This run uses the IHP SG13G2 PDK with a modified .lib file. The gates' delay, capacitance and power values were changed, so the results differ from those of the original IHP SG13G2. The other PDK files (.lef, .gds, wire RC) are unchanged.

File: config.mk
export PLATFORM = ihp-sg13g2
export DESIGN_NAME = int_divrem_regfile_flat
export DESIGN_NICKNAME = d
export VERILOG_FILES = /design/src/rtl/int_div_pkg.sv /design/src/rtl/int_divrem_regfile_if.sv /design/src/rtl/int_div_step.sv /design/src/rtl/int_divrem_regfile.sv /design/src/flat_wrapper.sv
export SDC_FILE = /design/constraint.sdc
export NUM_CORES = 1
export LEC_CHECK = 0
export BUFFER_PORTS_ARGS = -buffer_cell sg13g2_buf_2
export CAP_MARGIN = 20
export CORE_UTILIZATION = 56
export DETAILED_ROUTE_END_ITERATION = 6
export HOLD_SLACK_MARGIN = 0.06
export LIB_FILES = /design/modified/sg13g2_stdcell_typ_1p20V_25C.lib
export PLACE_DENSITY = 0.73
export SYNTH_ARGS = -nofsm -noshare
export SYNTH_HDL_FRONTEND = slang
export SYNTH_SLANG_ARGS = --single-unit
File: constraint.sdc
create_clock -name clk -period 4.6 [get_ports clk]
set_input_delay 0.23 -clock clk [delete_from_list [all_inputs] [get_ports clk]]
set_output_delay 0.23 -clock clk [all_outputs]
set_load 0.03 [all_outputs]
File: src/rtl/int_div_pkg.sv
// Shared types and constants for the iterative divider and its register-file write port.
package int_div_pkg;

  typedef enum logic [1:0] {
    IDLE    = 2'd0,
    CALC    = 2'd1,
    WR_QUOT = 2'd2,
    WR_REM  = 2'd3
  } div_state_e;

  localparam int unsigned DEF_DATA_WIDTH    = 32;
  localparam int unsigned DEF_REG_SEL_WIDTH = 5;

  // Selector value meaning "x0": the result is computed but not written.
  localparam int unsigned REG_X0 = 0;

endpackage

File: src/rtl/int_divrem_regfile_if.sv
// Request side (operands, selectors) and register-file write port of the divider.
interface int_divrem_regfile_if
  import int_div_pkg::*;
#(
  parameter int unsigned data_width    = DEF_DATA_WIDTH,
  parameter int unsigned reg_sel_width = DEF_REG_SEL_WIDTH
) ();
  logic                     req;
  logic                     is_signed;
  logic [reg_sel_width-1:0] r_quot_sel;
  logic [reg_sel_width-1:0] r_mod_sel;
  logic [data_width-1:0]    a;
  logic [data_width-1:0]    b;
  logic                     busy;
  logic                     rf_wr_req;
  logic [reg_sel_width-1:0] rf_wr_sel;
  logic [data_width-1:0]    rf_wr_data;
  logic                     rf_wr_ack;

  modport master (
    output req, is_signed, r_quot_sel, r_mod_sel, a, b, rf_wr_ack,
    input  busy, rf_wr_req, rf_wr_sel, rf_wr_data
  );

  modport slave (
    input  req, is_signed, r_quot_sel, r_mod_sel, a, b, rf_wr_ack,
    output busy, rf_wr_req, rf_wr_sel, rf_wr_data
  );
endinterface

File: src/rtl/int_div_step.sv
// Combinational restoring-division step: shifts in bits_per_cycle dividend bits (MSB first)
// and retires the same number of quotient bits.
module int_div_step #(
  parameter int unsigned data_width     = 32,
  parameter int unsigned bits_per_cycle = 1
) (
  input  logic [data_width-1:0]     rem_i,
  input  logic [data_width-1:0]     div_i,
  input  logic [bits_per_cycle-1:0] bits_i,
  output logic [data_width-1:0]     rem_o,
  output logic [bits_per_cycle-1:0] quot_o
);
  // One guard bit: the shifted remainder can reach 2*divisor-1.
  logic [data_width:0] r;

  always_comb begin
    r      = {1'b0, rem_i};
    quot_o = '0;
    for (int unsigned k = 0; k < bits_per_cycle; k++) begin
      r = {r[data_width-1:0], bits_i[bits_per_cycle-1-k]};
      if (r >= {1'b0, div_i}) begin
        r                             = r - {1'b0, div_i};
        quot_o[bits_per_cycle-1-k]    = 1'b1;
      end
    end
    rem_o = r[data_width-1:0];
  end
endmodule

File: src/rtl/int_divrem_regfile.sv
// Iterative signed/unsigned integer divider writing quotient then remainder back
// through a single req/ack register-file port.
module int_divrem_regfile
  import int_div_pkg::*;
#(
  parameter int unsigned data_width     = DEF_DATA_WIDTH,
  parameter int unsigned reg_sel_width  = DEF_REG_SEL_WIDTH,
  parameter int unsigned bits_per_cycle = 1
) (
  input  logic                  clk,
  input  logic                  rst,
  int_divrem_regfile_if.slave   bus
);
  localparam int unsigned              ITERS    = data_width / bits_per_cycle;
  localparam int unsigned              CNT_W    = $clog2(ITERS) + 1;
  localparam logic [CNT_W-1:0]         CNT_LAST = CNT_W'(ITERS - 1);
  localparam logic [data_width-1:0]    ONE      = data_width'(1);
  localparam logic [data_width-1:0]    MOST_NEG = {1'b1, {(data_width-1){1'b0}}};
  localparam logic [reg_sel_width-1:0] SEL_X0   = reg_sel_width'(REG_X0);

  div_state_e               state_q;
  logic                     busy_q;
  logic                     wr_req_q;
  logic [reg_sel_width-1:0] wr_sel_q;
  logic [data_width-1:0]    wr_data_q;
  logic [data_width-1:0]    quot_q;
  logic [data_width-1:0]    rem_q;
  logic [data_width-1:0]    div_q;
  logic                     neg_quot_q;
  logic                     neg_rem_q;
  logic [reg_sel_width-1:0] quot_sel_q;
  logic [reg_sel_width-1:0] mod_sel_q;
  logic [CNT_W-1:0]         cnt_q;

  logic                     a_neg, b_neg, div_zero, overflow;
  logic [data_width-1:0]    a_mag, b_mag, fast_quot, fast_rem;
  logic [data_width-1:0]    step_rem, quot_next, fin_quot, fin_rem;
  logic [bits_per_cycle-1:0] step_quot;

  always_comb begin
    a_neg     = bus.is_signed & bus.a[data_width-1];
    b_neg     = bus.is_signed & bus.b[data_width-1];
    a_mag     = a_neg ? (~bus.a + ONE) : bus.a;
    b_mag     = b_neg ? (~bus.b + ONE) : bus.b;
    div_zero  = (bus.b == '0);
    overflow  = bus.is_signed && (bus.a == MOST_NEG) && (bus.b == '1);
    fast_quot = div_zero ? '1 : bus.a;
    fast_rem  = div_zero ? bus.a : '0;
  end

  // quot_q starts as the dividend magnitude and fills with quotient bits from the bottom.
  int_div_step #(
    .data_width     (data_width),
    .bits_per_cycle (bits_per_cycle)
  ) u_step (
    .rem_i  (rem_q),
    .div_i  (div_q),
    .bits_i (quot_q[data_width-1 -: bits_per_cycle]),
    .rem_o  (step_rem),
    .quot_o (step_quot)
  );

  always_comb begin
    quot_next = {quot_q[data_width-bits_per_cycle-1:0], step_quot};
    fin_quot  = neg_quot_q ? (~quot_next + ONE) : quot_next;
    fin_rem   = neg_rem_q  ? (~step_rem + ONE)  : step_rem;
  end

  // First write of a result pair: fast path sources from inputs in IDLE, normal path from CALC.
  div_state_e               launch_state_d;
  logic                     launch_req_d;
  logic [reg_sel_width-1:0] launch_sel_d;
  logic [data_width-1:0]    launch_data_d;
  logic [reg_sel_width-1:0] seq_qsel, seq_msel;
  logic [data_width-1:0]    seq_quot, seq_rem;

  always_comb begin
    seq_qsel       = (state_q == IDLE) ? bus.r_quot_sel : quot_sel_q;
    seq_msel       = (state_q == IDLE) ? bus.r_mod_sel  : mod_sel_q;
    seq_quot       = (state_q == IDLE) ? fast_quot      : fin_quot;
    seq_rem        = (state_q == IDLE) ? fast_rem       : fin_rem;
    launch_state_d = IDLE;
    launch_req_d   = 1'b0;
    launch_sel_d   = '0;
    launch_data_d  = '0;
    if (seq_qsel != SEL_X0) begin
      launch_state_d = WR_QUOT;
      launch_req_d   = 1'b1;
      launch_sel_d   = seq_qsel;
      launch_data_d  = seq_quot;
    end else if (seq_msel != SEL_X0) begin
      launch_state_d = WR_REM;
      launch_req_d   = 1'b1;
      launch_sel_d   = seq_msel;
      launch_data_d  = seq_rem;
    end
  end

  always_ff @(posedge clk) begin
    if (!rst) begin
      state_q    <= IDLE;
      busy_q     <= 1'b0;
      wr_req_q   <= 1'b0;
      wr_sel_q   <= '0;
      wr_data_q  <= '0;
      quot_q     <= '0;
      rem_q      <= '0;
      div_q      <= '0;
      neg_quot_q <= 1'b0;
      neg_rem_q  <= 1'b0;
      quot_sel_q <= '0;
      mod_sel_q  <= '0;
      cnt_q      <= '0;
    end else begin
      case (state_q)
        IDLE: begin
          if (bus.req) begin
            quot_sel_q <= bus.r_quot_sel;
            mod_sel_q  <= bus.r_mod_sel;
            if (div_zero || overflow) begin
              quot_q    <= fast_quot;
              rem_q     <= fast_rem;
              state_q   <= launch_state_d;
              busy_q    <= launch_req_d;
              wr_req_q  <= launch_req_d;
              wr_sel_q  <= launch_sel_d;
              wr_data_q <= launch_data_d;
            end else begin
              quot_q     <= a_mag;
              rem_q      <= '0;
              div_q      <= b_mag;
              neg_quot_q <= a_neg ^ b_neg;
              neg_rem_q  <= a_neg;
              cnt_q      <= CNT_LAST;
              busy_q     <= 1'b1;
              state_q    <= CALC;
            end
          end
        end
        CALC: begin
          cnt_q  <= cnt_q - 1'b1;
          quot_q <= quot_next;
          rem_q  <= step_rem;
          if (cnt_q == '0) begin
            quot_q    <= fin_quot;
            rem_q     <= fin_rem;
            state_q   <= launch_state_d;
            busy_q    <= launch_req_d;
            wr_req_q  <= launch_req_d;
            wr_sel_q  <= launch_sel_d;
            wr_data_q <= launch_data_d;
          end
        end
        WR_QUOT: begin
          if (bus.rf_wr_ack) begin
            if (mod_sel_q != SEL_X0) begin
              state_q   <= WR_REM;
              wr_sel_q  <= mod_sel_q;
              wr_data_q <= rem_q;
            end else begin
              state_q   <= IDLE;
              busy_q    <= 1'b0;
              wr_req_q  <= 1'b0;
              wr_sel_q  <= '0;
              wr_data_q <= '0;
            end
          end
        end
        WR_REM: begin
          if (bus.rf_wr_ack) begin
            state_q   <= IDLE;
            busy_q    <= 1'b0;
            wr_req_q  <= 1'b0;
            wr_sel_q  <= '0;
            wr_data_q <= '0;
          end
        end
        default: state_q <= IDLE;
      endcase
    end
  end

  assign bus.busy       = busy_q;
  assign bus.rf_wr_req  = wr_req_q;
  assign bus.rf_wr_sel  = wr_sel_q;
  assign bus.rf_wr_data = wr_data_q;
endmodule
File: src/flat_wrapper.sv
// flat-port wrapper written by rule: the top's interface ports become plain ports
module int_divrem_regfile_flat import int_div_pkg::*;
#(
  parameter int unsigned data_width     = DEF_DATA_WIDTH,
  parameter int unsigned reg_sel_width  = DEF_REG_SEL_WIDTH,
  parameter int unsigned bits_per_cycle = 1
)
  (clk, rst, bus_req, bus_is_signed, bus_r_quot_sel, bus_r_mod_sel, bus_a, bus_b, bus_rf_wr_ack, bus_busy, bus_rf_wr_req, bus_rf_wr_sel, bus_rf_wr_data);
  int_divrem_regfile_if #(.data_width(data_width), .reg_sel_width(reg_sel_width)) bus_i ();
  input  logic clk;
  input  logic rst;
  input wire logic [$bits(bus_i.req)-1:0] bus_req;
  input wire logic [$bits(bus_i.is_signed)-1:0] bus_is_signed;
  input wire logic [$bits(bus_i.r_quot_sel)-1:0] bus_r_quot_sel;
  input wire logic [$bits(bus_i.r_mod_sel)-1:0] bus_r_mod_sel;
  input wire logic [$bits(bus_i.a)-1:0] bus_a;
  input wire logic [$bits(bus_i.b)-1:0] bus_b;
  input wire logic [$bits(bus_i.rf_wr_ack)-1:0] bus_rf_wr_ack;
  output wire logic [$bits(bus_i.busy)-1:0] bus_busy;
  output wire logic [$bits(bus_i.rf_wr_req)-1:0] bus_rf_wr_req;
  output wire logic [$bits(bus_i.rf_wr_sel)-1:0] bus_rf_wr_sel;
  output wire logic [$bits(bus_i.rf_wr_data)-1:0] bus_rf_wr_data;
  assign bus_i.req = bus_req;
  assign bus_i.is_signed = bus_is_signed;
  assign bus_i.r_quot_sel = bus_r_quot_sel;
  assign bus_i.r_mod_sel = bus_r_mod_sel;
  assign bus_i.a = bus_a;
  assign bus_i.b = bus_b;
  assign bus_i.rf_wr_ack = bus_rf_wr_ack;
  assign bus_busy = bus_i.busy;
  assign bus_rf_wr_req = bus_i.rf_wr_req;
  assign bus_rf_wr_sel = bus_i.rf_wr_sel;
  assign bus_rf_wr_data = bus_i.rf_wr_data;
  int_divrem_regfile #(.data_width(data_width), .reg_sel_width(reg_sel_width), .bits_per_cycle(bits_per_cycle)) u_core (.clk(clk), .rst(rst), .bus(bus_i));
endmodule
File: ihp-sg13g2_excerpts/config.mk
# Some lines of ihp-sg13g2/config.mk
# The design's config.mk overrides what is set with ?=.
export DONT_USE_CELLS += \
sg13g2_lgcp_1 \
sg13g2_sighold \
sg13g2_slgcp_1 \
sg13g2_dfrbp_2
export CORE_MARGIN ?= 17.5
export PLACE_DENSITY ?= 0.65
export MIN_ROUTING_LAYER    ?= Metal2
export MAX_ROUTING_LAYER    ?= Metal5
File: ihp-sg13g2_excerpts/tech.lef
# Some lines of ihp-sg13g2/lef/sg13g2_tech.lef
LAYER Metal2
  TYPE ROUTING ;
  DIRECTION VERTICAL ;
  PITCH 0.48 ;
  WIDTH 0.20 ;
END Metal2
LAYER Metal3
  TYPE ROUTING ;
  DIRECTION HORIZONTAL ;
  PITCH 0.42 ;
  WIDTH 0.20 ;
END Metal3
LAYER Metal4
  TYPE ROUTING ;
  DIRECTION VERTICAL ;
  PITCH 0.48 ;
  WIDTH 0.20 ;
END Metal4
LAYER Metal5
  TYPE ROUTING ;
  DIRECTION HORIZONTAL ;
  PITCH 0.42 ;
  WIDTH 0.20 ;
END Metal5
# Some lines of ihp-sg13g2/lef/sg13g2_stdcell.lef
SITE CoreSite
  CLASS CORE ;
  SIZE 0.48 BY 3.78 ;
END CoreSite
File: ihp-sg13g2_excerpts/setRC.tcl
# Some lines of ihp-sg13g2/setRC.tcl
# kohm/um and pF/um, for estimates until the routed wires are extracted.
set_layer_rc -layer Metal2 -resistance 2.53519E-03 -capacitance 1.69121E-04
set_layer_rc -layer Metal3 -resistance 1.54329E-03 -capacitance 1.82832E-04
set_layer_rc -layer Metal4 -resistance 6.31424E-04 -capacitance 1.66454E-04
set_layer_rc -layer Metal5 -resistance 6.84051E-04 -capacitance 8.57431E-05
set_wire_rc -signal -resistance 2.07259E-03 -capacitance 1.73072E-04
set_wire_rc -clock -resistance 2.48603E-03 -capacitance 1.44812E-04
File: ihp-sg13g2_excerpts/modified/cells.lib
/* modified .lib: these are not the original PDK's values */
/* Excerpt of the modified library that the flow read. Cells: for some kinds of gate, the type with
   the most total area after synthesis (run 1). Some cells of the worst setup path after synthesis
   (run 1) are included. Some of that path's arcs have their delay table, with only the index points
   near the path's slews and loads. Of an arc's conditions, only those that set its delay on the
   path are kept. Further tables are examples, with their first few index points only. Other cells,
   attributes and tables are omitted. */
/* /design/modified/sg13g2_stdcell_typ_1p20V_25C.lib (modified) */
library (sg13g2_stdcell_typ_1p20V_25C) {
  delay_model : table_lookup;
  capacitive_load_unit (1,pf);
  leakage_power_unit : "1pW";
  time_unit : "1ns";
  voltage_unit : "1V";
  nom_voltage : 1.2;
  power_lut_template (POWER_7x7ds1) {
    variable_1 : input_transition_time;
    variable_2 : total_output_net_capacitance;
  }
  lu_table_template (TIMING_DELAY_7x7ds1) {
    variable_1 : input_net_transition;
    variable_2 : total_output_net_capacitance;
  }
  power_lut_template (passive_POWER_7x1ds1) {
    variable_1 : input_transition_time;
  }
  cell (sg13g2_a21oi_1) {
    area : 9.072;
    cell_leakage_power : 160.268;
    pin (Y) {
      direction : "output";
      function : "!((A1*A2)+B1)";
      internal_power () {
        related_pin : "B1";
        rise_power (POWER_7x7ds1) {
          index_1 ("0.0186, 0.0966");
          index_2 ("0.001, 0.0234, 0.039");
          values ( \
            "0.00160949, 0.00193062, 0.00190099", \
            "0.00156683, 0.00175201, 0.00178648" \
          );
        }
      }
    }
    pin (A1) {
      direction : "input";
      capacitance : 0.00421949;
    }
    pin (A2) {
      direction : "input";
      capacitance : 0.00426929;
    }
    pin (B1) {
      direction : "input";
      capacitance : 0.00402961;
    }
  }
  cell (sg13g2_a21oi_2) {
    area : 14.5152;
    pin (Y) {
      direction : "output";
      function : "!((A1*A2)+B1)";
      timing () {
        related_pin : "A1";
        timing_sense : negative_unate;
        timing_type : combinational;
        cell_fall (TIMING_DELAY_7x7ds1) {
          index_1 ("0.0186, 0.0966, 0.174");
          index_2 ("0.001, 0.0468");
          values ( \
            "0.0295975, 0.109576", \
            "0.0522536, 0.144041", \
            "0.0661455, 0.174241" \
          );
        }
      }
    }
    pin (A1) {
      direction : "input";
      capacitance : 0.00813826;
    }
    pin (A2) {
      direction : "input";
      capacitance : 0.00851239;
    }
    pin (B1) {
      direction : "input";
      capacitance : 0.00789615;
    }
  }
  cell (sg13g2_and2_1) {
    area : 9.072;
    cell_leakage_power : 192.654;
    pin (X) {
      direction : "output";
      function : "(A*B)";
    }
    pin (A) {
      direction : "input";
      capacitance : 0.00264426;
    }
    pin (B) {
      direction : "input";
      capacitance : 0.00263756;
    }
  }
  cell (sg13g2_and4_1) {
    area : 14.5152;
    pin (X) {
      direction : "output";
      function : "(A*B*C*D)";
      timing () {
        related_pin : "D";
        timing_sense : positive_unate;
        timing_type : combinational;
        cell_rise (TIMING_DELAY_7x7ds1) {
          index_1 ("0.0186, 0.0966, 0.174");
          index_2 ("0.001, 0.0234, 0.039");
          values ( \
            "0.152239, 0.242541, 0.292166", \
            "0.182705, 0.273424, 0.32291", \
            "0.20508, 0.29694, 0.346414" \
          );
        }
      }
    }
    pin (A) {
      direction : "input";
      capacitance : 0.00246456;
    }
    pin (B) {
      direction : "input";
      capacitance : 0.00259562;
    }
    pin (C) {
      direction : "input";
      capacitance : 0.00259084;
    }
    pin (D) {
      direction : "input";
      capacitance : 0.00259912;
    }
  }
  cell (sg13g2_buf_1) {
    area : 7.2576;
    cell_leakage_power : 187.539;
    pin (X) {
      direction : "output";
      function : "A";
    }
    pin (A) {
      direction : "input";
      capacitance : 0.00325928;
    }
  }
  cell (sg13g2_buf_8) {
    area : 23.5872;
    pin (X) {
      direction : "output";
      function : "A";
      timing () {
        related_pin : "A";
        timing_sense : positive_unate;
        timing_type : combinational;
        cell_fall (TIMING_DELAY_7x7ds1) {
          index_1 ("0.0186, 0.0966");
          index_2 ("0.001, 0.1872");
          values ( \
            "0.06178, 0.126012", \
            "0.098194, 0.163612" \
          );
        }
      }
    }
    pin (A) {
      direction : "input";
      capacitance : 0.0123347;
    }
  }
  cell (sg13g2_dfrbpq_1) {
    area : 48.9888;
    cell_leakage_power : 985.296;
    pin (Q) {
      direction : "output";
      function : "IQ";
      timing () {
        related_pin : "CLK";
        timing_sense : non_unate;
        timing_type : rising_edge;
        cell_fall (TIMING_DELAY_7x7ds1) {
          index_1 ("0.0186, 0.0966");
          index_2 ("0.001, 0.0234");
          values ( \
            "0.197485, 0.267671", \
            "0.245624, 0.315972" \
          );
        }
      }
    }
    pin (CLK) {
      direction : "input";
      capacitance : 0.00282507;
      internal_power () {
        rise_power (passive_POWER_7x1ds1) {
          index_1 ("0.0186, 0.0966");
          values ( \
            "0.0135876, 0.0131124" \
          );
        }
      }
    }
    pin (D) {
      direction : "input";
      capacitance : 0.00144801;
    }
    pin (RESET_B) {
      direction : "input";
      capacitance : 0.00518839;
    }
    ff (IQ,IQN) {
      clear : "RESET_B'";
      clocked_on : "CLK";
      next_state : "D";
    }
  }
  cell (sg13g2_inv_1) {
    area : 5.4432;
    cell_leakage_power : 105.845;
    pin (Y) {
      direction : "output";
      function : "!(A)";
      timing () {
        related_pin : "A";
        timing_sense : negative_unate;
        timing_type : combinational;
        cell_rise (TIMING_DELAY_7x7ds1) {
          index_1 ("0.0186, 0.0966, 0.174");
          index_2 ("0.001, 0.0234");
          values ( \
            "0.0203591, 0.0840479", \
            "0.0394351, 0.126105", \
            "0.0489647, 0.15942" \
          );
        }
      }
    }
    pin (A) {
      direction : "input";
      capacitance : 0.00346961;
    }
  }
  cell (sg13g2_mux2_1) {
    area : 18.144;
    cell_leakage_power : 312.851;
    pin (X) {
      direction : "output";
      function : "(!S*A0)+(S*A1)";
      timing () {
        related_pin : "S";
        timing_sense : negative_unate;
        timing_type : combinational;
        when : "(A0 * !A1)";
        cell_fall (TIMING_DELAY_7x7ds1) {
          index_1 ("0.0966, 0.174, 0.3294");
          index_2 ("0.001, 0.0234");
          values ( \
            "0.190911, 0.264177", \
            "0.214525, 0.28766", \
            "0.248398, 0.321637" \
          );
        }
      }
    }
    pin (A0) {
      direction : "input";
      capacitance : 0.00378155;
    }
    pin (A1) {
      direction : "input";
      capacitance : 0.00392307;
    }
    pin (S) {
      direction : "input";
      capacitance : 0.00686842;
    }
  }
  cell (sg13g2_nand2_1) {
    area : 7.2576;
    cell_leakage_power : 184.428;
    pin (Y) {
      direction : "output";
      function : "!(A*B)";
    }
    pin (A) {
      direction : "input";
      capacitance : 0.0031168;
    }
    pin (B) {
      direction : "input";
      capacitance : 0.00321637;
    }
  }
  cell (sg13g2_nand4_1) {
    area : 10.8864;
    pin (Y) {
      direction : "output";
      function : "!(A*B*C*D)";
      timing () {
        related_pin : "C";
        timing_sense : negative_unate;
        timing_type : combinational;
        cell_fall (TIMING_DELAY_7x7ds1) {
          index_1 ("0.0186, 0.0966");
          index_2 ("0.001, 0.0234");
          values ( \
            "0.0799816, 0.259685", \
            "0.105888, 0.289973" \
          );
        }
      }
    }
    pin (A) {
      direction : "input";
      capacitance : 0.00310071;
    }
    pin (B) {
      direction : "input";
      capacitance : 0.00325117;
    }
    pin (C) {
      direction : "input";
      capacitance : 0.0032714;
    }
    pin (D) {
      direction : "input";
      capacitance : 0.00323929;
    }
  }
  cell (sg13g2_nor2_1) {
    area : 7.2576;
    cell_leakage_power : 158.384;
    pin (Y) {
      direction : "output";
      function : "!(A+B)";
      internal_power () {
        related_pin : "B";
        rise_power (POWER_7x7ds1) {
          index_1 ("0.0186, 0.0966, 0.174");
          index_2 ("0.001, 0.0234");
          values ( \
            "0.00246908, 0.0029309", \
            "0.00237688, 0.00265092", \
            "0.0025472, 0.00262647" \
          );
        }
      }
    }
    pin (A) {
      direction : "input";
      capacitance : 0.00343597;
    }
    pin (B) {
      direction : "input";
      capacitance : 0.00329854;
    }
  }
  cell (sg13g2_nor4_2) {
    area : 21.7728;
    pin (Y) {
      direction : "output";
      function : "!(A+B+C+D)";
      timing () {
        related_pin : "C";
        timing_sense : negative_unate;
        timing_type : combinational;
        cell_rise (TIMING_DELAY_7x7ds1) {
          index_1 ("0.0186, 0.0966, 0.174");
          index_2 ("0.001, 0.0468");
          values ( \
            "0.0933194, 0.373836", \
            "0.117468, 0.400482", \
            "0.133702, 0.425255" \
          );
        }
      }
    }
    pin (A) {
      direction : "input";
      capacitance : 0.00650753;
    }
    pin (B) {
      direction : "input";
      capacitance : 0.00646039;
    }
    pin (C) {
      direction : "input";
      capacitance : 0.00640943;
    }
    pin (D) {
      direction : "input";
      capacitance : 0.00625339;
    }
  }
  cell (sg13g2_o21ai_1) {
    area : 9.072;
    cell_leakage_power : 150.702;
    pin (Y) {
      direction : "output";
      function : "!((A1+A2)*B1)";
      timing () {
        related_pin : "A1";
        timing_sense : negative_unate;
        timing_type : combinational;
        cell_rise (TIMING_DELAY_7x7ds1) {
          index_1 ("0.0186, 0.0966");
          index_2 ("0.001, 0.0234, 0.039");
          values ( \
            "0.0695152, 0.232572, 0.344223", \
            "0.0991622, 0.266273, 0.378219" \
          );
        }
      }
    }
    pin (A1) {
      direction : "input";
      capacitance : 0.0043493;
    }
    pin (A2) {
      direction : "input";
      capacitance : 0.00430937;
    }
    pin (B1) {
      direction : "input";
      capacitance : 0.00414042;
    }
  }
  cell (sg13g2_or2_1) {
    area : 9.072;
    cell_leakage_power : 143.619;
    pin (X) {
      direction : "output";
      function : "(A+B)";
    }
    pin (A) {
      direction : "input";
      capacitance : 0.00350563;
    }
    pin (B) {
      direction : "input";
      capacitance : 0.00326191;
    }
  }
  cell (sg13g2_or4_1) {
    area : 14.5152;
    pin (X) {
      direction : "output";
      function : "(A+B+C+D)";
      timing () {
        related_pin : "B";
        timing_sense : positive_unate;
        timing_type : combinational;
        cell_rise (TIMING_DELAY_7x7ds1) {
          index_1 ("0.0186, 0.0966, 0.174");
          index_2 ("0.001, 0.0234");
          values ( \
            "0.0514126, 0.103978", \
            "0.0832555, 0.136094", \
            "0.105074, 0.158829" \
          );
        }
      }
    }
    pin (A) {
      direction : "input";
      capacitance : 0.00367475;
    }
    pin (B) {
      direction : "input";
      capacitance : 0.00354595;
    }
    pin (C) {
      direction : "input";
      capacitance : 0.00349943;
    }
    pin (D) {
      direction : "input";
      capacitance : 0.00338285;
    }
  }
  cell (sg13g2_tiehi) {
    area : 7.2576;
    cell_leakage_power : 98.7124;
    pin (L_HI) {
      direction : "output";
      function : "1";
    }
  }
  cell (sg13g2_xnor2_1) {
    area : 14.5152;
    cell_leakage_power : 280.464;
    pin (Y) {
      direction : "output";
      function : "!(A^B)";
    }
    pin (A) {
      direction : "input";
      capacitance : 0.00725211;
    }
    pin (B) {
      direction : "input";
      capacitance : 0.00656392;
    }
  }
  cell (sg13g2_xor2_1) {
    area : 14.5152;
    pin (X) {
      direction : "output";
      function : "(A^B)";
      timing () {
        related_pin : "B";
        timing_sense : positive_unate;
        timing_type : combinational;
        when : "!A";
        cell_fall (TIMING_DELAY_7x7ds1) {
          index_1 ("0.0186, 0.0966");
          index_2 ("0.001, 0.0234");
          values ( \
            "0.0939188, 0.164576", \
            "0.130126, 0.202459" \
          );
        }
      }
    }
    pin (A) {
      direction : "input";
      capacitance : 0.0074114;
    }
    pin (B) {
      direction : "input";
      capacitance : 0.00662494;
    }
  }
}
# results with the modified .lib
# Word level (Yosys, flattened, before mapping)
# Cells that the tools add are included.
# totals
reg_bits,155
in_bits,79
out_inout_bits,39
elab_cells,120
# op_classes
addsub,6
magnitude_cmp,1
eq_ne,12
muxes,62
bitwise_logic,8
n_reduce_logical,18
# ops
operator,n
$mux W32,23
$add A32 B1 Y32 const B,4
$not A32 Y32,4
$pmux W32 S2,2
$pmux W32 S4,1
$eq A32 B32 Y1 const B,2
$mux W5,10
$ge A33 B32 Y1,1
$logic_not A32 Y1,1
$sub A32 B32 Y32,1
$pmux W5 S4,1
$mux W2,8
$reduce_bool A5 Y1,3
$mux W6,2
$ne A2 B2 Y1 const B,6
$pmux W6 S2,1
$mux W1,11
$reduce_and A5 Y1,2
$pmux W1 S4,2
$pmux W2 S4,1
$logic_not A6 Y1,1
$reduce_and A3 Y1,2
$reduce_and A6 Y1,1
$sub A6 B1 Y6 const B,1
other kinds (12),16

# Longest topological paths before layout
# Gate-level depths: netlist (run 1).
# depth
word_depth,11
ltp_mapped,26
ltp_nobuf,17

# Cells and area by module
# Synthesis (run 1) repeated with hierarchy kept, for this count alone.
# unflattened
cells_unflattened,2017
area_unflattened_um2,26191.3
# by_module_without_submodules
mod,n_inst,cells_per_inst,area_per_inst_um2,seq_area_each_um2
int_divrem_regfile,1,1594,21749.7,7593.3
int_div_step,1,423,4441.5,0.0

# Worst setup path after synthesis (run 1)
# OpenSTA, ideal clock, no wires.
# synth_path
kind,register -> register
start,reg u_core.div_q[15]
end,reg u_core.rem_q[31]
setup_time_ns,0.161
arrival_time_ns,3.245
required_ns,4.439
path_slack_ns,1.193
stages_incl_launch_ff,25
n_path_buf,7
period_less_slack_ns,3.407
cell_sequence,dfrbpq_1 -> buf_8 -> xor2_1 -> nor4_2 -> buf_4 -> and2_1 -> buf_2 -> a221oi_1 -> nor3_1 -> a221oi_1 -> buf_4 -> and2_1 -> buf_4 -> nor4_2 -> xnor2_1 -> and3_1 -> and4_1 -> buf_8 -> nand4_1 -> buf_4 -> nor4_2 -> mux2_1 -> nor3_2 -> or4_1 -> a21oi_2
# synth_via
elab_chain_len,7
word_cells_on_any_way,8
classes_between,2 x add/sub; 1 x order compare; 4 x mux; 1 x bitwise
# synth_lines
item,line,text
start: declaration,int_divrem_regfile.sv:28,logic [data_width-1:0] div_q;
start signal: assignment,int_divrem_regfile.sv:131,div_q <= b_mag;
$sub A32 B32 Y32 / $ge A33 B32 Y1 (equally long branches),"int_div_step.sv:22, int_div_step.sv:21",
$mux W32 (*),int_div_step.sv:21,"if (r >= {1'b0, div_i}) begin"
$not A32 Y32,int_divrem_regfile.sv:66,fin_rem = neg_rem_q ? (~step_rem + ONE) : step_rem;
$add A32 B1 Y32,int_divrem_regfile.sv:66,
$mux W32,int_divrem_regfile.sv:66,
$mux W32 (*),int_divrem_regfile.sv:144,if (cnt_q == '0) begin
$pmux W32 S2 (*),int_divrem_regfile.sv:115,case (state_q)
end signal: assignment,int_divrem_regfile.sv:122,rem_q <= fast_rem;
end signal: assignment,int_divrem_regfile.sv:143,rem_q <= step_rem;
end signal: assignment,int_divrem_regfile.sv:146,rem_q <= fin_rem;
end: declaration,int_divrem_regfile.sv:27,logic [data_width-1:0] rem_q;
# Every way passes the cells marked *; elsewhere a longest branch is shown, timed or not.
# A chain may end at the register's enable or synchronous reset.

# Worst setup path in the final report (run 1)
# layout_path
start,reg u_core.rem_q[14]
end,reg u_core.wr_data_q[12] (netlist: u_core.bus.rf_wr_data[12])
# layout_via
elab_chain_len,11
word_cells_on_any_way,17
classes_between,2 x add/sub; 1 x order compare; 12 x mux; 2 x bitwise
# layout_lines
item,line,text
$ge A33 B32 Y1 (*),int_div_step.sv:21,
$mux W32,int_div_step.sv:21,
$not A32 Y32,int_divrem_regfile.sv:66,
$add A32 B1 Y32,int_divrem_regfile.sv:66,
$mux W32,int_divrem_regfile.sv:66,
$mux W32,int_divrem_regfile.sv:81,seq_rem = (state_q == IDLE) ? fast_rem : fin_rem;
$mux W32,int_divrem_regfile.sv:91,end else if (seq_msel != SEL_X0) begin
$mux W32 (*),int_divrem_regfile.sv:86,if (seq_qsel != SEL_X0) begin
$mux W32,int_divrem_regfile.sv:120,if (div_zero || overflow) begin
$mux W32,int_divrem_regfile.sv:117,if (bus.req) begin
$pmux W32 S4 (*),int_divrem_regfile.sv:115,
end signal: assignment,int_divrem_regfile.sv:127,wr_data_q <= launch_data_d;
end signal: assignment,int_divrem_regfile.sv:151,wr_data_q <= launch_data_d;
end signal: assignment,int_divrem_regfile.sv:159,wr_data_q <= rem_q;
end: declaration,int_divrem_regfile.sv:25,logic [data_width-1:0] wr_data_q;
# Every way passes the cells marked *; elsewhere a longest branch is shown, timed or not. The select of a mux whose other input is x is not followed.

# Cells and area after synthesis (run 1), for the excerpt's cell types
# synth_cell_usage
cell,n,area_um2
dfrbpq_1,155,7593.3
nor2_1,325,2358.7
a21oi_1,221,2004.9
xnor2_1,137,1988.6
o21ai_1,194,1760.0
nand2_1,199,1444.3
xor2_1,91,1320.9
buf_1,163,1183.0
mux2_1,27,489.9
inv_1,75,408.2
nor4_2,14,304.8
and2_1,31,281.2
buf_8,11,259.5
or2_1,27,244.9
nand4_1,22,239.5
and4_1,11,159.7
or4_1,11,159.7
a21oi_2,3,43.5
tiehi,1,7.3
other types (20),603,6599.8
total,2321,28851.6

# Worst setup path after synthesis (run 1), arc by arc
# OpenSTA, ideal clock, no wires.
# synth_launch
kind,register -> register
launch_clock_arrival_ns,0.0000
# synth_path_arcs
cell,pins,edges,input_transition_ns,output_load_pF,cell_delay_ns,out_arrival_ns
dfrbpq_1,CLK -> Q,rise -> fall,0.0000,0.0121,0.2209,0.2209
buf_8,A -> X,fall -> fall,0.0594,0.0380,0.0937,0.3146
xor2_1,B -> X,fall -> fall,0.0303,0.0156,0.1458,0.4603
nor4_2,B -> Y,fall -> rise,0.1291,0.0056,0.1697,0.6300
buf_4,A -> X,rise -> rise,0.1169,0.0292,0.1410,0.7710
and2_1,A -> X,rise -> rise,0.0484,0.0038,0.0952,0.8662
buf_2,A -> X,rise -> rise,0.0364,0.0104,0.0774,0.9436
a221oi_1,B2 -> Y,rise -> fall,0.0331,0.0065,0.0647,1.0084
nor3_1,C -> Y,fall -> rise,0.0721,0.0043,0.1039,1.1123
a221oi_1,A2 -> Y,rise -> fall,0.1022,0.0051,0.0896,1.2019
buf_4,A -> X,fall -> fall,0.0689,0.0266,0.1024,1.3043
and2_1,A -> X,fall -> fall,0.0358,0.0051,0.0807,1.3851
buf_4,A -> X,fall -> fall,0.0312,0.0274,0.0851,1.4702
nor4_2,A -> Y,fall -> rise,0.0352,0.0066,0.1532,1.6234
xnor2_1,B -> Y,rise -> rise,0.1256,0.0264,0.2858,1.9092
and3_1,A -> X,rise -> rise,0.2884,0.0026,0.1912,2.1005
and4_1,D -> X,rise -> rise,0.0427,0.0125,0.2082,2.3087
buf_8,A -> X,rise -> rise,0.0853,0.0188,0.0933,2.4020
nand4_1,C -> Y,rise -> fall,0.0255,0.0051,0.1153,2.5173
buf_4,A -> X,fall -> fall,0.1162,0.0268,0.1219,2.6392
nor4_2,C -> Y,fall -> rise,0.0375,0.0139,0.1781,2.8173
mux2_1,S -> X,rise -> fall,0.1952,0.0061,0.2358,3.0531
nor3_2,C -> Y,fall -> rise,0.0495,0.0036,0.0687,3.1218
or4_1,B -> X,rise -> rise,0.0662,0.0081,0.0875,3.2093
a21oi_2,A1 -> Y,rise -> fall,0.0377,0.0015,0.0360,3.2453
# synth_capture
arrival_time_ns,3.2453
required_ns,4.4388
path_slack_ns,1.1935

# results with the modified .lib
==> metrics.cfg, run 1 <==
[final_layout]
final_cell_mix = nor2_1 (325), a21oi_1 (221), buf_1 (203)
final_common_cell = nor2_1
fill_cells = 2801
diodes = 0
area_growth_pct = 10.1
drive_gt1_share_pct = 7.99
final_nets = 2666
final_cells = 2590
final_core_util_pct = 62.8
post-route-cell-area_sq_um = 31800

[synthesis]
avgSynthCellArea_sq_um = 12.4
synth_warnings = 1
syn_inst = 2321
synth-seq-cells = 155
synth_top_area_cell = dfrbpq_1
synth_top_area_share_pct = 26.3
synthesis.area_sq_um = 28900
synthTopCellsByArea = dfrbpq_1 (26%), nor2_1 (8.2%), a21oi_1 (6.9%), xnor2_1 (6.9%), o21ai_1 (6.1%)
seq_area_frac_synth_pct = 26.3
ys.flop_type = dfrbpq_1
yosysUniqueCellTypes = 39

[setup_path]
cp-start-kind = flop
worstSetupPathType = flop to flop
worstPathMaxFanout = 8
arrival_ns = 4.55
crit_required_ns = 4.88
cp-end-kind = flop

[power_and_ir_drop]
p_leak_nw = 2220
combPwrFrac_pct = 47.7
ir_drop_mv = 4.91
cellPowerDensity_nw_per_um2 = 276
pwr-share-clk_pct = 18.4
seqPwrFrac_pct = 34.0
p_sw_share_pct = 41.5
p_int_mw = 5.13
p_sw_mw = 3.64
finalPower_mw = 8.77

[sta]
fin_crit_ns = 4.27
fmax_ghz = 0.234
maxSlewViolCount = 0
finalHoldViolCount = 0
fin_worst_skew_ns = 0.0309
whs_ns = 0.121
setup_viol = 0
fin_crit_sh_pct = 92.9
setup_tns_ns = 0
finalWorstSetupSlack_ns = 0.328
rsz0062_at_grt = no
drv_fanout = 1
worst_pin_slew_ns = 0.646
maxSlewHeadroom_pct = 74.2

[status]
status = complete, but fails checks
violations = max-fanout violations

[clocking]
clock-sinks = 155
cts_resized = 0
clk_pin_slew_ns = 0.03
cts_root_buf = buf_8
cts_tree = built
h-tree-depth = 5
clk_path_buf_depth = 3
clk_latency_ns = 0.45
cts_buffers = 49

[placed_design]
post-dp-hpwl_microns = 58700
dp_cells = 2519
place_ws_ns = 0.382
gp_congestion = 0.544
io_buffer_count = 117
postPlaceCellArea_sq_um = 29900

[floorplanning]
core_area_sq_um = 50500
die_x_microns = 262
floorplan.initialDensity_pct = 57.1
die-area_sq_um = 68600
ioPinCount = 118
n_tap_cell = 0
fp-row-count = 59
die_y_microns = 262

[drt]
vias_per_cell = 6.64
firstDrtPassIters = 5
wl_per_cell_microns = 27.9
drtIter0Drc = 1472
drc_errors = 0
ant_nets = 0
via_count = 17200
drt_wl_total_microns = 72300

[global_route]
track_usage_pct = 13.7
grt_pass1_wl_microns = 112000
antenna_found_initial = 0
grt_overflow = 0
grt_pass1_vias = 16500
grt_max_degree = 17

[worst_hold_path]
hold_class = input port to flop

[run]
maxCapViolCount = 0

[power by group through the flow]
stage	clock network [mW]	logic, mW	registers [mW]
6_report	1.61	4.18	2.98
3_3_place_gp	0	4.00	2.99
3_5_place_dp	0	4.06	3.00
5_1_grt	1.68	4.52	3.01
4_1_cts	1.61	4.10	2.98
2_1_floorplan	0	3.33	2.91
[final cells by class]
type | count | area, sq um | area share [%]
Multi-Input combinational cell | 1817 | 18300 | 57.6
Sequential cell | 155 | 7590 | 23.9
Timing Repair Buffer | 333 | 2780 | 8.75
Clock buffer | 54 | 1540 | 4.85
Tie cell | 155 | 1120 | 3.54
Inverter | 76 | 415 | 1.31
[kinds of logic after synthesis]
family | after synthesis | synth area share, %
AOI/OAI and AO/OA | 564 | 20.0
xor gates and xnor gates | 228 | 11.5
DFF | 155 | 26.3
and+or+nand+nor | 998 | 30.2
muxes | 27 | 1.70
other | 1 | 0.0252
buffers and inverters | 348 | 10.2
[per-layer routing]
metal,wire length (microns),track usage (%),up-vias
Metal3,31600,21.5,967
Metal2,33900,33.5,7799
Metal5,343,0,-
Metal4,6410,1.08,39
Metal1,-,-,8401
[final timing paths]
check | startpoint | end | slack (ns) | depth (start not counted)
max | u_core.rem_q[14] | u_core.bus.rf_wr_data[12] | 0.33 | 19
min | bus_b[10] | u_core.div_q[10] | 0.12 | 5
max reg2reg | u_core.rem_q[14] | u_core.bus.rf_wr_data[12] | 0.33 | 19
min reg2reg | u_core.div_q[14] | u_core.div_q[14] | 0.36 | 2
[cell usage after synthesis, types with 47 or more instances]
master	n
xor2_1	91
a21oi_1	221
nor2b_1	47
a221oi_1	93
xnor2_1	137
nor2_1	325
nand3_1	72
inv_1	75
nand2b_1	47
nand2_1	199
dfrbpq_1	155
o21ai_1	194
buf_2	61
nor3_1	97
buf_1	163
[registers in the layout, summed over array words and instances, names as in the netlist]
name                   cells
u_core.bus.busy            1
u_core.bus.rf_wr_data     32
u_core.bus.rf_wr_req       1
u_core.bus.rf_wr_sel       5
u_core.cnt_q               6
u_core.div_q              32
u_core.mod_sel_q           5
u_core.neg_quot_q          1
u_core.neg_rem_q           1
u_core.quot_q             32
u_core.quot_sel_q          5
u_core.rem_q              32
u_core.state_q             2
[critical path, cell delays in order (launching register included)]
cell and delay [ns]:
dfrbpq_1 0.35, xor2_1 0.24, nor4_2 0.38, and2_1 0.22
a221oi_1 0.09, nor3_1 0.17, a221oi_1 0.18, and2_1 0.21
nor2_1 0.32, buf_1 0.24, buf_1 0.25, buf_1 0.26
a21o_1 0.13, nand3b_1 0.16, o21ai_1 0.20, xor2_1 0.21
a21oi_1 0.08, o21ai_1 0.15, a22oi_1 0.17, a21oi_1 0.09
[what timing repair did]
item,4_1_cts,5_1_grt
hold buffers,15,1
endpoints found under the hold margin,12,1
setup endpoints to repair,0,1
setup buffers,0,1
No activity file was read; power rests on OpenSTA's default activity.
==> run 2, diff against run 1 <==
--- a/config.mk
+++ b/config.mk
@@ -7,11 +7,14 @@
 export LEC_CHECK = 0
 export BUFFER_PORTS_ARGS = -buffer_cell sg13g2_buf_2
 export CAP_MARGIN = 20
+export CORE_MARGIN = 24
 export CORE_UTILIZATION = 56
 export DETAILED_ROUTE_END_ITERATION = 6
+export GPL_TIMING_DRIVEN = 0
 export HOLD_SLACK_MARGIN = 0.06
 export LIB_FILES = /design/modified/sg13g2_stdcell_typ_1p20V_25C.lib
 export PLACE_DENSITY = 0.73
+export SETUP_SLACK_MARGIN = 0.5
 export SYNTH_ARGS = -nofsm -noshare
 export SYNTH_HDL_FRONTEND = slang
 export SYNTH_SLANG_ARGS = --single-unit
# results with the modified .lib
==> metrics.cfg, run 2 (same netlist as run 1, synthesis figures left out) <==
[drt]
ant_nets = 0  ; unchanged
wl_per_cell_microns = 31.5  ; +13%
via_count = 18700  ; +8.8%
vias_per_cell = 6.63  ; -0.19%
drc_errors = 0  ; unchanged
drtIter0Drc = 1588  ; +7.9%
drt_wl_total_microns = 88900  ; +23%
firstDrtPassIters = 5  ; unchanged

[final_layout]
final_cell_mix = buf_1 (326), nor2_1 (324), a21oi_1 (220)
final_core_util_pct = 67.5  ; +4.6 points
final_nets = 2898  ; +8.7%
fill_cells = 2768  ; -1.2%
final_common_cell = buf_1
post-route-cell-area_sq_um = 34100  ; +7.3%
drive_gt1_share_pct = 11.6  ; +3.6 points
seq_area_sq_um = 7590  ; unchanged
multi_input_area_sq_um = 18300  ; +0.22%
area_growth_pct = 18.1
diodes = 0  ; unchanged

[placed_design]
postPlaceCellArea_sq_um = 32000  ; +6.8%
gp_congestion = 0.572  ; +5.2%
io_buffer_count = 105  ; -10%
place_ws_ns = -0.230  ; -0.612 ns
post-dp-hpwl_microns = 72900  ; +24%

[floorplanning]
ioPinCount = 118  ; unchanged
core_area_sq_um = 50500  ; unchanged
fp-row-count = 59  ; unchanged
die-area_sq_um = 75600  ; +10%
die_y_microns = 275  ; +5.0%
floorplan.initialDensity_pct = 57.1  ; unchanged
n_tap_cell = 0  ; unchanged
die_x_microns = 275  ; +5.0%

[sta]
finalHoldViolCount = 0  ; unchanged
setup_viol = 0  ; unchanged
finalWorstSetupSlack_ns = 0.604  ; +0.276 ns
worst_pin_slew_ns = 0.773  ; +0.126 ns
fin_crit_sh_pct = 86.9  ; -6.0 points
setup_tns_ns = 0  ; unchanged
rsz0062_at_grt = yes
maxSlewHeadroom_pct = 69.2  ; -5.0 points
drv_fanout = 1  ; unchanged
fin_crit_ns = 4.00  ; -0.276 ns
maxSlewViolCount = 0  ; unchanged
fin_worst_skew_ns = 0.0153  ; -0.0156 ns
fmax_ghz = 0.250  ; +6.9%

[power_and_ir_drop]
ir_drop_mv = 13.0  ; +160%
finalPower_mw = 9.54  ; +8.8%
p_sw_mw = 4.03  ; +11%
cellPowerDensity_nw_per_um2 = 280  ; +1.3%
p_leak_nw = 2010  ; -9.4%
p_int_mw = 5.51  ; +7.4%
p_sw_share_pct = 42.2  ; +0.74 points
pwr-share-clk_pct = 17.0  ; -1.4 points
combPwrFrac_pct = 53.3  ; +5.6 points
seqPwrFrac_pct = 29.7  ; -4.3 points

[clocking]
cts_buffers = 49  ; unchanged
clk_path_buf_depth = 3  ; unchanged
h-tree-depth = 5  ; unchanged
clk_pin_slew_ns = 0.03  ; about the same
cts_tree = built
clock-sinks = 155  ; unchanged
cts_root_buf = buf_8
clk_latency_ns = 0.43  ; -0.02 ns

[run]
maxCapViolCount = 0  ; unchanged

[global_route]
antenna_found_initial = 0  ; unchanged
grt_max_degree = 17  ; unchanged
grt_pass1_vias = 17800  ; +7.7%
track_usage_pct = 14.9  ; +1.2 points
grt_overflow = 0  ; unchanged
grt_pass1_wl_microns = 130000  ; +16%

[status]
violations = max-fanout violations
status = complete, but fails checks

[setup_path]
r2r_slack_ns = 0.61  ; +0.28 ns
crit_required_ns = 4.80  ; -0.08 ns
cp-end-kind = flop
critical_path.slowest_cell = nor4_2
arrival_ns = 4.19  ; -0.36 ns
cpMostUsedCell = buf_2
worstSetupPathType = input port to flop
worstPathMaxFanout = 8  ; unchanged
cp-start-kind = input port
critPathMaxStageDelay_ns = 0.27  ; -0.11 ns

[worst_hold_path]
hold_class = input port to flop

## run 2: worst max-delay path, delay by kind of cell
| kind | cells | cell delay (ns) |
|---|---|---|
| buffers and inverters | 11 | 1.60 |
| AO/OA/AOI/OAI | 1 | 0.09 |
| AND/OR/NAND/NOR | 13 | 2.28 |
## run 2: metrics by stage
stage          cells  hold slack, ns
2_1_floorplan   2475           0.339
3_3_place_gp    2580           0.358
3_5_place_dp    2726           0.367
4_1_cts         2801          0.0869
5_1_grt         2822           0.104
6_report        2822           0.113
## run 2: power by group through the flow
| stage | sequential (mW) | combinational [mW] | clock (mW) |
|---|---|---|---|
| global placement | 2.85 | 4.46 | 0 |
| detailed placement | 2.86 | 4.71 | 0 |
| floorplan | 2.91 | 3.33 | 0 |
| finish | 2.84 | 5.09 | 1.62 |
| global route | 2.85 | 5.39 | 1.69 |
| CTS | 2.84 | 4.79 | 1.62 |
## run 2: worst paths after layout
| kind | endpoint | from | depth (start not counted) |
|---|---|---|---|
| max | u_core.rem_q[0] | bus_b[0] | 25 |
| min | u_core.div_q[7] | bus_b[7] | 5 |
| max reg2reg | u_core.rem_q[31] | u_core.rem_q[0] | 27 |
| min reg2reg | u_core.quot_q[13] | u_core.quot_q[13] | 2 |
## run 2: cell type report
cell class / instances / area share [%]
clock buffer: 54 / 4.52
timing repair buffer: 293 / 7.38
sequential: 155 / 22.3
multi-input combinational: 1817 / 53.8
tie: 155 / 3.30
inverter: 76 / 1.22
buffer: 272 / 7.49
## run 2: repair_timing
action / 4_1_cts / 5_1_grt
gates resized for setup: 12 / 21
pin swaps: 15 / 20
hold buffers: 11 / 0
hold endpoints to repair: 12 / 0
setup endpoints to repair: 40 / 30
setup buffers: 10 / 21
## run 2: per-layer routing
layer / global-route usage, % / share of wire (%) / wire length (microns)
Metal5: 0.992 / 2.5 / 2220
Metal3: 24.4 / 45 / 39900
Metal2: 33.6 / 43 / 38000
Metal4: 1.62 / 9.9 / 8790
==> run 3, diff against run 2 <==
--- a/config.mk
+++ b/config.mk
@@ -5,15 +5,15 @@
 export SDC_FILE = /design/constraint.sdc
 export NUM_CORES = 1
 export LEC_CHECK = 0
-export BUFFER_PORTS_ARGS = -buffer_cell sg13g2_buf_2
+export BUFFER_PORTS_ARGS = -buffer_cell sg13g2_buf_1
 export CAP_MARGIN = 20
 export CORE_MARGIN = 24
-export CORE_UTILIZATION = 56
+export CORE_UTILIZATION = 50
 export DETAILED_ROUTE_END_ITERATION = 6
 export GPL_TIMING_DRIVEN = 0
 export HOLD_SLACK_MARGIN = 0.06
 export LIB_FILES = /design/modified/sg13g2_stdcell_typ_1p20V_25C.lib
-export PLACE_DENSITY = 0.73
+export PLACE_DENSITY = 0.66
 export SETUP_SLACK_MARGIN = 0.5
 export SYNTH_ARGS = -nofsm -noshare
 export SYNTH_HDL_FRONTEND = slang
# results with the modified .lib
==> metrics.cfg, run 3 (same netlist as run 1, synthesis figures left out) <==
[status]
status = complete, but fails checks
violations = max-fanout violations

[clocking]
cts_root_buf = buf_8
clk_latency_ns = 0.44  ; about the same
clock-sinks = 155  ; unchanged
clk_pin_slew_ns = 0.03  ; about the same
clk_path_buf_depth = 3  ; unchanged
h-tree-depth = 5  ; unchanged
cts_buffers = 49  ; unchanged
cts_tree = built

[placed_design]
gp_congestion = 0.591  ; +3.3%
post-dp-hpwl_microns = 74700  ; +2.4%
io_buffer_count = 105  ; unchanged

[setup_path]
worst-path-buf-inv = 13  ; +2
arrival_ns = 4.22  ; +0.03 ns
worstPathMaxFanout = 8  ; unchanged
reg2reg_to = u_core.rem_q[31]
crit_family = buffers and inverters
crit_required_ns = 4.88  ; +0.08 ns
r2r_slack_ns = 0.66  ; +0.05 ns
rr_worst_depth = 30  ; +11%
r2r-start = u_core.div_q[1]
cp-start-kind = flop
critical_path.slowest_cell = mux2_1
critPathLaunch = u_core.div_q[1]
cpMostUsedCell = buf_4
cp-end-kind = flop
worstSetupPathType = flop to flop
critPathMaxStageDelay_ns = 0.26  ; about the same

[floorplanning]
die_x_microns = 288  ; +4.8%
ioPinCount = 118  ; unchanged
die-area_sq_um = 83100  ; +9.9%
floorplan.initialDensity_pct = 51.3  ; -5.8 points
n_tap_cell = 0  ; unchanged
core_area_sq_um = 56200  ; +11%
die_y_microns = 288  ; +4.8%
fp-row-count = 62  ; +5.1%

[final_layout]
final_nets = 2906  ; +0.28%
drive_gt1_share_pct = 8.02  ; -3.6 points
diodes = 0  ; unchanged
fill_cells = 3257  ; +18%
final_common_cell = buf_1
final_cell_mix = buf_1 (434), nor2_1 (324), a21oi_1 (220)
final_core_util_pct = 60.4  ; -7.1 points
area_growth_pct = 17.7

[global_route]
antenna_found_initial = 0  ; unchanged
grt_pass1_vias = 17800  ; +0.034%
track_usage_pct = 13.7  ; -1.2 points
grt_overflow = 0  ; unchanged
grt_max_degree = 17  ; unchanged
grt_pass1_wl_microns = 131000  ; +0.62%

[power_and_ir_drop]
finalPower_mw = 9.52  ; -0.19%
ir_drop_mv = 13.2  ; +2.0%
p_sw_share_pct = 42.2  ; about the same
pwr-share-clk_pct = 17.0  ; about the same
p_leak_nw = 2610  ; +29%
cellPowerDensity_nw_per_um2 = 280  ; +0.14%
combPwrFrac_pct = 53.3  ; about the same
p_sw_mw = 4.02  ; -0.18%
p_int_mw = 5.50  ; -0.22%
seqPwrFrac_pct = 29.8  ; about the same

[sta]
setup_viol = 0  ; unchanged
maxSlewViolCount = 0  ; unchanged
setup_tns_ns = 0  ; unchanged
rsz0062_at_grt = yes
whs_ns = 0.133  ; +0.0204 ns
maxSlewHeadroom_pct = 68.5  ; -0.67 points
fin_crit_sh_pct = 85.7  ; -1.2 points
worst_pin_slew_ns = 0.789  ; +0.0168 ns
fin_worst_skew_ns = 0.0107  ; -0.00458 ns
fin_crit_ns = 3.94  ; -0.0533 ns
drv_fanout = 1  ; unchanged
finalHoldViolCount = 0  ; unchanged
fmax_ghz = 0.254  ; +1.4%

[worst_hold_path]
min_path_cells = 5  ; unchanged
hold_end = u_core.div_q[22]
hold_class = input port to flop
min_from = bus_b[22]

[drt]
drtIter0Drc = 1406  ; -11%
wl_per_cell_microns = 31.7  ; +0.72%
ant_nets = 0  ; unchanged
via_count = 18300  ; -2.0%
drc_errors = 0  ; unchanged
vias_per_cell = 6.48  ; -2.3%
firstDrtPassIters = 7  ; +2
drt_wl_total_microns = 89800  ; +1.0%

[run]
maxCapViolCount = 0  ; unchanged

run 3: cell types whose count changed in the layout (fill, tap and decap cells not counted), sizes merged:
| cell | change |
|---|---|
| buf | +8 |
run 3: area by class of cell:
cell class | instances | area, sq um | area share, %
multi-input combinational | 1817 | 18300 | 54.0
sequential | 155 | 7600 | 22.4
buffer | 272 | 2570 | 7.55
timing repair buffer | 301 | 2400 | 7.05
clock buffer | 54 | 1540 | 4.53
tie | 155 | 1120 | 3.31
inverter | 76 | 415 | 1.22
run 3: metal layers:
| layer | wire (microns) | vias to the layer above | part of all wire [%] | global-route usage, % |
|---|---|---|---|---|
| Metal3 | 41800 | 990 | 47 | 23.5 |
| Metal2 | 39200 | 8347 | 44 | 30.0 |
| Metal4 | 6790 | 94 | 7.6 | 1.04 |
| Metal1 | - | 8901 | - | - |
| Metal5 | 1990 | - | 2.2 | 0.766 |
run 3: metrics by stage:
stage          instances  cell area [sq um]  setup slack (ns)
4_1_cts             2801              33600             0.511
3_5_place_dp        2726              31800            -0.405
2_1_floorplan       2475              30000              1.19
6_report            2830              34000             0.657
5_1_grt             2830              34000             0.475
3_3_place_gp        2580              30700             0.599
run 3: how the worst max path moves through the flow:
| stage | to | slack [ns] | depth (start not counted) |
|---|---|---|---|
| 4_1_cts | u_core.bus.rf_wr_data[3] | 0.51 | 25 |
| 3_3_place_gp | u_core.bus.rf_wr_data[12] | 0.60 | 23 |
| 3_5_place_dp | u_core.bus.rf_wr_data[12] | -0.41 | 28 |
| 2_1_floorplan | u_core.rem_q[31] | 1.19 | 24 |
| 6_report | u_core.rem_q[31] | 0.66 | 30 |
| 5_1_grt | u_core.bus.rf_wr_data[29] | 0.48 | 31 |
run 3: power by group through the flow:
stage | clock, mW | combinational (mW) | sequential [mW]
CTS | 1.62 | 4.80 | 2.84
global route | 1.68 | 5.42 | 2.85
floorplan | 0 | 3.33 | 2.91
detailed placement | 0 | 4.72 | 2.86
finish | 1.61 | 5.07 | 2.83
global placement | 0 | 4.47 | 2.85
run 3: what timing repair did:
action | in CTS | in global routing
hold endpoints to repair | 12 | 0
setup buffers | 10 | 29
pin swaps | 13 | 25
hold buffers | 11 | 0
gates resized for setup | 15 | 24
endpoints found under the setup margin | 49 | 56
run 3: worst min-delay path, cell delays in order:
cell and delay [ns]:
buf_1 0.08, xnor2_1 0.10, nor2_1 0.04, a21oi_1 0.04, nor2_1 0.03
